<file path="config.mk">
export PLATFORM = ihp-sg13g2
export DESIGN_NAME = ntsc_frame_writer
export DESIGN_NICKNAME = d
export VERILOG_FILES = /design/src/rtl/ntsc_frame_writer.sv
export SDC_FILE = /design/constraint.sdc
export NUM_CORES = 1
export LEC_CHECK = 0
export BUFFER_PORTS_ARGS = -buffer_cell sg13g2_buf_1
export CAP_MARGIN = 20
export CORE_MARGIN = 20
export CORE_UTILIZATION = 45
export DETAILED_ROUTE_END_ITERATION = 10
export GPL_ROUTABILITY_DRIVEN = 0
export GPL_TIMING_DRIVEN = 0
export PLACE_DENSITY = 0.65
export SYNTH_ARGS = -nofsm -noshare
export SYNTH_HDL_FRONTEND = slang
export SYNTH_HIERARCHICAL = 1
export SYNTH_SLANG_ARGS = --single-unit
</file>
<file path="constraint.sdc">
create_clock -name clk -period 1.79 [get_ports clk]
set_input_delay 0.358 -clock clk [delete_from_list [all_inputs] [get_ports clk]]
set_output_delay 0.358 -clock clk [all_outputs]
set_load 0.01 [all_outputs]
</file>
<file path="src/rtl/ntsc_frame_writer.sv">
// ntsc_frame_writer_fifo: generic {addr,data} entry FIFO; write visible at head next cycle.
// Latency: 1 cycle push-to-head. One push and one pop per cycle.
// Backpressure: a push into a full FIFO is accepted only when a pop happens the same cycle; otherwise drop_o pulses.
//
// Ports: clk/reset (sync, active-low), push_i/push_dat_i, pop_i,
//        head_vld_o/head_dat_o (head entry), drop_o (push refused this cycle).
module ntsc_frame_writer_fifo #(
    parameter int WIDTH = 8,
    parameter int DEPTH = 8
) (
    input  logic             clk,
    input  logic             reset,
    input  logic             push_i,
    input  logic [WIDTH-1:0] push_dat_i,
    input  logic             pop_i,
    output logic             head_vld_o,
    output logic [WIDTH-1:0] head_dat_o,
    output logic             drop_o
);
    localparam int PTR_W = (DEPTH > 1) ? $clog2(DEPTH) : 1;
    localparam int CNT_W = PTR_W + 1;

    logic [WIDTH-1:0] mem_q [DEPTH];
    logic [PTR_W-1:0] wr_ptr_q, wr_ptr_d;
    logic [PTR_W-1:0] rd_ptr_q, rd_ptr_d;
    logic [CNT_W-1:0] count_q, count_d;
    logic             full;
    logic             do_pop;
    logic             do_push;

    assign full    = (count_q == CNT_W'(DEPTH));
    assign do_pop  = pop_i & (count_q != '0);
    // A pop in the same cycle frees the slot the push needs.
    assign do_push = push_i & (~full | do_pop);
    assign drop_o  = push_i & ~do_push;

    assign head_vld_o = (count_q != '0);
    assign head_dat_o = mem_q[rd_ptr_q];

    always_comb begin
        wr_ptr_d = wr_ptr_q;
        rd_ptr_d = rd_ptr_q;
        count_d  = count_q;
        if (do_push) wr_ptr_d = wr_ptr_q + 1'b1;
        if (do_pop)  rd_ptr_d = rd_ptr_q + 1'b1;
        case ({do_push, do_pop})
            2'b10:   count_d = count_q + 1'b1;
            2'b01:   count_d = count_q - 1'b1;
            default: count_d = count_q;
        endcase
    end

    always_ff @(posedge clk) begin
        if (!reset) begin
            wr_ptr_q <= '0;
            rd_ptr_q <= '0;
            count_q  <= '0;
            for (int i = 0; i < DEPTH; i++) begin
                mem_q[i] <= '0;
            end
        end else begin
            wr_ptr_q <= wr_ptr_d;
            rd_ptr_q <= rd_ptr_d;
            count_q  <= count_d;
            if (do_push) begin
                mem_q[wr_ptr_q] <= push_dat_i;
            end
        end
    end
endmodule

// ntsc_frame_writer: addresses captured NTSC words into two ZBT frame banks and queues them for the arbiter.
// Latency: word strobed at posedge N appears as wr_req/wr_addr/wr_data in cycle N+1 (empty FIFO).
// Backpressure: wr_req/wr_ack handshake; a word arriving to a full FIFO without a pop is dropped and overflow sticks.
//
// Ports: clk, reset (sync, active-low), capture_enable, ntsc_pixels/ntsc_flag/frame_flag (capture input),
//        wr_req/wr_addr/wr_data/wr_ack (arbiter write port), display_bank, frame_done, overflow, capturing.
module ntsc_frame_writer #(
    parameter int DEPTH           = 8,
    parameter int WORDS_PER_FRAME = 153600
) (
    input  logic        clk,
    input  logic        reset,
    input  logic        capture_enable,
    input  logic [35:0] ntsc_pixels,
    input  logic        ntsc_flag,
    input  logic        frame_flag,
    output logic        wr_req,
    output logic [18:0] wr_addr,
    output logic [35:0] wr_data,
    input  logic        wr_ack,
    output logic        display_bank,
    output logic        frame_done,
    output logic        overflow,
    output logic        capturing
);
    typedef enum logic [1:0] {
        IDLE       = 2'd0,
        WAIT_FRAME = 2'd1,
        CAPTURE    = 2'd2
    } state_t;

    typedef struct packed {
        logic [18:0] addr;
        logic [35:0] data;
    } entry_t;

    localparam logic [17:0] LAST_IDX = 18'(WORDS_PER_FRAME - 1);

    state_t      state_q, state_d;
    logic        write_bank_q, write_bank_d;
    logic        display_bank_q, display_bank_d;
    logic [17:0] index_q, index_d;
    logic        frame_done_q, frame_done_d;
    logic        overflow_q, overflow_d;

    logic        start_word;
    logic        push_req;
    entry_t      push_ent;
    entry_t      head_ent;
    logic        head_vld;
    logic        pop;
    logic        drop;
    logic [17:0] index_inc;

    assign start_word = ntsc_flag & frame_flag;
    // A frame that never sees frame_flag simply wraps inside the same bank.
    assign index_inc  = (index_q == LAST_IDX) ? 18'd0 : index_q + 18'd1;
    assign pop        = head_vld & wr_ack;

    always_comb begin
        state_d        = state_q;
        write_bank_d   = write_bank_q;
        display_bank_d = display_bank_q;
        index_d        = index_q;
        frame_done_d   = 1'b0;
        push_req       = 1'b0;
        push_ent.addr  = {write_bank_q, index_q};
        push_ent.data  = ntsc_pixels;

        case (state_q)
            IDLE: begin
                index_d = 18'd0;
                if (capture_enable) state_d = WAIT_FRAME;
            end
            WAIT_FRAME: begin
                if (!capture_enable) begin
                    state_d = IDLE;
                end else if (start_word) begin
                    // First frame lands in the current write bank; no swap yet.
                    state_d       = CAPTURE;
                    push_req      = 1'b1;
                    push_ent.addr = {write_bank_q, 18'd0};
                    index_d       = (LAST_IDX == 18'd0) ? 18'd0 : 18'd1;
                end
            end
            CAPTURE: begin
                if (start_word) begin
                    write_bank_d   = ~write_bank_q;
                    display_bank_d = write_bank_q;
                    frame_done_d   = 1'b1;
                    if (capture_enable) begin
                        push_req      = 1'b1;
                        push_ent.addr = {~write_bank_q, 18'd0};
                        index_d       = (LAST_IDX == 18'd0) ? 18'd0 : 18'd1;
                    end else begin
                        // Capture stops on a frame boundary; the start word is discarded.
                        state_d = IDLE;
                        index_d = 18'd0;
                    end
                end else if (ntsc_flag) begin
                    push_req = 1'b1;
                    // Advance even if the FIFO drops the word so later words stay in place.
                    index_d  = index_inc;
                end
            end
            default: begin
                state_d = IDLE;
            end
        endcase

        overflow_d = overflow_q | drop;
    end

    always_ff @(posedge clk) begin
        if (!reset) begin
            state_q        <= IDLE;
            write_bank_q   <= 1'b0;
            display_bank_q <= 1'b1;
            index_q        <= 18'd0;
            frame_done_q   <= 1'b0;
            overflow_q     <= 1'b0;
        end else begin
            state_q        <= state_d;
            write_bank_q   <= write_bank_d;
            display_bank_q <= display_bank_d;
            index_q        <= index_d;
            frame_done_q   <= frame_done_d;
            overflow_q     <= overflow_d;
        end
    end

    ntsc_frame_writer_fifo #(
        .WIDTH ($bits(entry_t)),
        .DEPTH (DEPTH)
    ) u_fifo (
        .clk        (clk),
        .reset      (reset),
        .push_i     (push_req),
        .push_dat_i (push_ent),
        .pop_i      (pop),
        .head_vld_o (head_vld),
        .head_dat_o (head_ent),
        .drop_o     (drop)
    );

    assign wr_req       = head_vld;
    assign wr_addr      = head_ent.addr;
    assign wr_data      = head_ent.data;
    assign display_bank = display_bank_q;
    assign frame_done   = frame_done_q;
    assign overflow     = overflow_q;
    assign capturing    = (state_q == CAPTURE);
endmodule
</file>
==> impl_metrics.json, run 1 <==
{
  "status": "finished, violations left",
  "violations": "max-fanout violations",
  "fin_crit_ns": 1.77,
  "hold_viol": 0,
  "wirelength_mm": 103,
  "crit_fanout": 8,
  "wl_per_cell_um": 35.1,
  "core_mm2": 0.100,
  "relSlewSlack_pct": 87.1,
  "synthFlopType": "dfrbpq_1",
  "min_path_cells": 2,
  "drv_cap": 0,
  "regArea_mm2": 0.0234,
  "dpl_cell_area_mm2": 0.0510,
  "r2r-end": "u_fifo/mem_q[2][10]",
  "die_h_um": 359,
  "grt_usage_pct": 10.4,
  "synth_warnings": 4,
  "post-dp-hpwl_mm": 77.1,
  "setup_violations": 0,
  "area_growth_pct": 25.2,
  "syn_avg_cell_area_um2": 22.0,
  "max-clock-path-buffers": 3,
  "globalRoute.totalOverflow": 0,
  "drt-vias-per-instance": 5.96,
  "fmax_ghz": 0.566,
  "power.density_mw_per_mm2": 437,
  "rsz0062_at_grt": "yes",
  "r2r_start": "state_q[0]",
  "utilization_pct": 57.3,
  "multi_input_area_mm2": 0.0196,
  "ys_types": 36,
  "clkSinkCount": 477,
  "drc": 0,
  "ant_nets": 0,
  "regToRegSetupSlack_ns": 0.07,
  "crit_required_ns": 1.43,
  "vdd_drop_max_mv": 6.06,
  "fin_nets": 2976,
  "cts_tree": "done",
  "antenna_found_initial": 0,
  "nWellTaps": 0,
  "tns_ns": 0,
  "nFillCells": 4997,
  "io_pins": 102,
  "rr_worst_depth": 14,
  "worst_slew_pin_slew_ns": 0.324,
  "grt_pass1_wl_mm": 150,
  "synth-seq-cells": 477,
  "die_x_um": 359,
  "start_util_pct": 45.8,
  "drive_above_1_share_pct": 13.1,
  "vias": 17500,
  "cts_buffers": 77,
  "clock_latency_ns": 0.33,
  "leakage_nw": 3120,
  "htree_levels": 4,
  "grt_pass1_vias": 18600,
  "finalCritPeriodShare_pct": 98.7,
  "finalWorstSetupSlack_ns": 0.0235,
  "whs_ns": 0.292,
  "arrival_ns": 1.41,
  "ctsHoldBuffers": 0,
  "synth_area_mm2": 0.0458,
  "clk_pin_slew_ns": 0.02,
  "cp-start-kind": "flip-flop",
  "worstSetupEndpointType": "output pin",
  "drv_fanout": 1,
  "min_from": "u_fifo/mem_q[7][10]",
  "grt_max_degree": 17,
  "seq_area_frac_synth_pct": 51.0,
  "path_class": "flip-flop to output pin",
  "min-delay-path-class": "flip-flop to flip-flop",
  "hold_end": "u_fifo/mem_q[7][10]",
  "clock_skew_ns": 0.0104,
  "num_rows": 83,
  "diodes": 0,
  "die_area_mm2": 0.129,
  "dr.pass1.iters": 5,
  "drtIter0Drc": 785,
  "maxSlewViolCount": 0,
  "root_buffer": "buf_16",
  "netlist_instances": 2081,
  "port_buffers": 101,
  "finalInstanceArea_mm2": 0.0573,
  "pre_cts_slack_ns": -1.56
}
==> worst max-delay path by stage <==
stage	to	cells after the start
global placement	u_fifo/mem_q[7][11]	12
finish	wr_data[27]	6
detailed placement	u_fifo/mem_q[1][28]	15
global route	wr_addr[11]	7
CTS	wr_data[23]	7
floorplan	u_fifo/mem_q[5][10]	11
==> metrics by stage <==
step / power, mW / instances
after detailed placement: 15.2 / 2803
after CTS: 25.1 / 2927
after global placement: 15.1 / 2657
after global routing: 25.6 / 2937
final: 25.0 / 2937
after floorplan: 14.9 / 2556
==> routing by layer <==
metal,wire (µm),GRT usage [%],vias up
Metal1,-,-,8897
Metal3,47300,17.2,336
Metal5,40,0,-
Metal4,2630,0.138,6
Metal2,53100,25.0,8260
==> cells in the mapped netlist (6+ instances only) <==
master    number  area, µm²
nor3_1         8       72.6
buf_1        129        936
o21ai_1       75        680
nand2_1      129        936
nand4_1       11        120
and2_1       448       4060
dfrbpq_1     477      23400
nor2_1        36        261
nor2b_1       14        127
mux4_1       110       4190
nand3_1       11       99.8
inv_1         16       87.1
buf_2         34        308
buf_16        15        680
a21o_1         7       88.9
buf_8         29        684
nand3b_1       6       76.2
buf_4         11        160
a21oi_1       28        254
nand2b_1       8       72.6
mux2_1       443       8040
==> placed cells by master (no fill, tap or decap), drive strengths merged, types with 3 or more instances in the layout <==
cell | synthesis | final
mux4 | 110 | 110
o21ai | 75 | 75
nor4 | 7 | 7
a221oi | 3 | 3
xor2 | 3 | 3
xnor2 | 5 | 5
or2 | 3 | 3
nand2 | 129 | 129
a22oi | 3 | 3
nor2 | 36 | 36
mux2 | 443 | 443
nand2b | 8 | 8
a21o | 7 | 7
nand3b | 6 | 6
tiehi | 2 | 477
dfrbpq | 477 | 477
nor3 | 9 | 9
nand3 | 11 | 11
a21oi | 30 | 30
and2 | 448 | 448
nand4 | 11 | 11
nor2b | 15 | 15
inv | 17 | 17
buf | 218 | 599
==> state kept, by name (all words and copies together) (netlist names), named ones only <==
signal,count
u_fifo/mem_q,440
index_q,18
u_fifo/count_q,4
u_fifo/rd_ptr_q,3
u_fifo/wr_ptr_q,3
state_q,2
display_bank,1
frame_done,1
overflow,1
write_bank_q,1
==> what timing repair did <==
item	CTS	global route
setup buffers	50	20
gates resized for setup	317	93
setup endpoints to repair	506	421
hold endpoints to repair	0	0
pin swaps	7	11
==> cell families after synthesis <==
group | synth area share [%]
buffers and inverters | 6.26
XOR/XNOR | 0.254
AO/OA/AOI/OAI | 2.47
other | 0.0317
multiplexers | 26.7
AND/OR/NAND/NOR | 13.2
flip-flops | 51.0
==> power breakdown <==
| group | switching (mW) | internal (mW) | total [mW] |
|---|---|---|---|
| logic | 0.455 | 0.159 | 0.614 |
| registers | 0.00582 | 14.5 | 14.5 |
| clock network | 3.35 | 6.61 | 9.97 |
==> critical path: stages (launching register included) <==
cell      delay, ns
dfrbpq_2       0.18
buf_8          0.08
buf_2          0.14
buf_8          0.15
mux4_1         0.24
mux2_1         0.16
buf_1          0.12
==> layout make-up <==
cell class	count	share of cell area [%]
clock buffers	82	6.45
inverters	17	0.187
repair buffers	305	6.91
flip-flops and latches	477	40.8
plain buffers	212	5.44
tie cells	477	6.04
multi-input cells	1367	34.2
No activity file was read; power rests on OpenSTA's default activity.
==> run 2: changes to the inputs <==
--- a/config.mk
+++ b/config.mk
@@ -12,8 +12,7 @@
 export DETAILED_ROUTE_END_ITERATION = 10
 export GPL_ROUTABILITY_DRIVEN = 0
 export GPL_TIMING_DRIVEN = 0
-export PLACE_DENSITY = 0.65
+export PLACE_DENSITY = 0.66
 export SYNTH_ARGS = -nofsm -noshare
 export SYNTH_HDL_FRONTEND = slang
-export SYNTH_HIERARCHICAL = 1
 export SYNTH_SLANG_ARGS = --single-unit
==> impl_metrics.json, run 2 <==
{
  "synth_top_cell_by_area": "dfrbpq_1",
  "fin_crit_ns": 1.78,
  "final_cells": 3315,
  "syn_avg_cell_area_um2": 18.1,
  "tns_ns": 0,
  "hold_viol": 0,
  "ant_nets": 0,
  "die_x_um": 353,
  "finalInstanceArea_mm2": 0.0566,
  "maxSlewViolCount": 0,
  "crit_fanout": 8,
  "globalRoute.totalOverflow": 0,
  "port_buffers": 60,
  "core_mm2": 0.0969,
  "synth.area.top_cells": "dfrbpq_1 53%, nand2_1 12%, mux4_1 9.5%",
  "vdd_drop_max_mv": 21.7,
  "largest_register": "u_fifo.mem_q",
  "ys_types": 32,
  "violations": "max-fanout violations",
  "utilization_pct": 58.4,
  "drive_above_1_share_pct": 13.7,
  "dr.pass1.iters": 5,
  "clkPwrFrac_pct": 38.9,
  "pwr-share-comb_pct": 4.5,
  "grt_pass1_wl_mm": 162,
  "layout_commonest_cell": "nand2_1",
  "clkSinkCount": 477,
  "top_regs": "u_fifo.mem_q x440, index_q x18, u_fifo.count_q x4",
  "drc": 0,
  "setup_violations": 0,
  "whs_ns": 0.241,
  "finalCritPeriodShare_pct": 99.5,
  "synth_common_cells": "699 x nand2_1, 477 x dfrbpq_1, 450 x o21ai_1",
  "synth_top_area_share_pct": 53.1,
  "die_h_um": 353,
  "synth-seq-cells": 477,
  "final_cell_mix": "675 x nand2_1, 477 x tiehi, 471 x dfrbpq_1",
  "dp.cells": 3182,
  "p_switching_mw": 4.07,
  "start_util_pct": 45.4,
  "leakage_nw": 2950,
  "cts_buffers": 77,
  "cts_tree": "done",
  "power.density_mw_per_mm2": 454,
  "crit_buf_inv": 7,
  "path_class": "input port to flip-flop",
  "crit_required_ns": 1.99,
  "worst_slew_pin_slew_ns": 0.358,
  "wirelength_mm": 113,
  "post-dp-hpwl_mm": 86.0,
  "htree_levels": 4,
  "cpPeakStageDelay_ns": 0.29,
  "clock_skew_ns": 0.0298,
  "clk_pin_slew_ns": 0.03,
  "pre_cts_slack_ns": -1.16,
  "drtIter0Drc": 1337,
  "cp-start-kind": "input port",
  "area_growth_pct": 28.5,
  "fmax_ghz": 0.562,
  "critPathTopFamily": "buffers and inverters",
  "status": "finished, violations left",
  "dpl_cell_area_mm2": 0.0494,
  "vias": 20600,
  "fin_nets": 3354,
  "clock_latency_ns": 0.34,
  "arrival_ns": 1.98,
  "root_buffer": "buf_16",
  "relSlewSlack_pct": 85.7,
  "min-delay-path-class": "input port to flip-flop",
  "synthFlopType": "dfrbpq_1",
  "nFillCells": 4864,
  "power_switching_share_pct": 15.9,
  "num_rows": 82,
  "die_area_mm2": 0.124,
  "worstPathCellList": "buf_2 -> buf_1 -> buf_4 -> buf_1 -> buf_2 -> buf_1 -> buf_1 -> nand2_1 -> o21ai_1",
  "cpMostUsedCell": "buf_1",
  "netlist_instances": 2434,
  "grt_pass1_vias": 20400,
  "diodes": 0,
  "nWellTaps": 0,
  "power_mw": 25.6,
  "wl_per_cell_um": 34.1,
  "drt-vias-per-instance": 6.22,
  "grt_max_degree": 17,
  "worstSetupEndpointType": "flip-flop",
  "largest_register_ffs": 440,
  "rsz0062_at_grt": "yes",
  "drv_cap": 0,
  "finalWorstSetupSlack_ns": 0.00957,
  "antenna_found_initial": 0,
  "grt_usage_pct": 11.5,
  "seq_area_frac_synth_pct": 53.1,
  "synth_area_mm2": 0.0440,
  "p_int_mw": 21.6,
  "max-clock-path-buffers": 3,
  "io_pins": 102,
  "sequentialPowerShare_pct": 56.6,
  "synth_most_common_cell": "nand2_1",
  "synth_warnings": 1,
  "crit_path_top_delay_cell": "buf_1",
  "drv_fanout": 1
}
==> run 2: layout make-up <==
| type | count | area [µm²] | share of cell area, % |
|---|---|---|---|
| sequential | 477 | 23400 | 41.3 |
| inverter | 70 | 396 | 0.699 |
| multi-input combinational | 1613 | 17500 | 30.9 |
| buffer | 266 | 3570 | 6.31 |
| clock buffer | 82 | 3700 | 6.54 |
| timing repair buffer | 330 | 4590 | 8.12 |
| tie | 477 | 3460 | 6.12 |
==> run 2: cell families after synthesis <==
kind of cell,synth area share (%)
and+or+nand+nor,17.1
DFF,53.1
AOI/OAI and AO/OA,9.62
buffers and inverters,7.51
muxes,12.0
xor gates and xnor gates,0.726
other,0.0165
==> run 2: what timing repair did <==
item | 4_1_cts | 5_1_grt
setup endpoints to repair | 496 | 458
pin swaps | 9 | 16
setup buffers | 18 | 42
hold buffers | 0 | 0
gates cloned | 0 | 0
hold endpoints to repair | 0 | 0
resized for setup | 218 | 264
==> run 2: worst reg2reg max path, stage by stage, from the launching register on <==
cell and delay, ns:
dfrbpq_2 0.19, nand2b_1 0.12, buf_8 0.10, inv_8 0.03, a22oi_1 0.09, buf_8 0.12, nor4_2 0.20, buf_4 0.18
buf_2 0.11, buf_4 0.12, buf_2 0.15, nand2_1 0.11, o21ai_1 0.08
==> run 2: path summary, 6_finish.rpt <==
kind                   start                  end  slack, ns  cells after the start
hold reg to reg     overflow             overflow       0.28                      2
setup reg to reg  state_q[0]   u_fifo.mem_q[7][4]       0.04                     12
hold / removal    frame_flag           frame_done       0.24                      3
setup / recovery       reset  u_fifo.mem_q[2][54]       0.01                      9
==> run 2: layer usage <==
layer / track usage, % / routed length [µm]
Metal5: 0 / 180
Metal4: 0.490 / 6090
Metal3: 18.5 / 49300
Metal2: 28.0 / 57400
==> run 2: power groups by stage <==
stage	sequential [mW]	combinational, mW	clock, mW
after floorplan	14.6	0.697	0
after global placement	14.6	0.946	0
after detailed placement	14.6	1.03	0
after CTS	14.5	1.09	9.97
after global routing	14.5	1.24	10.4
final	14.5	1.16	9.98
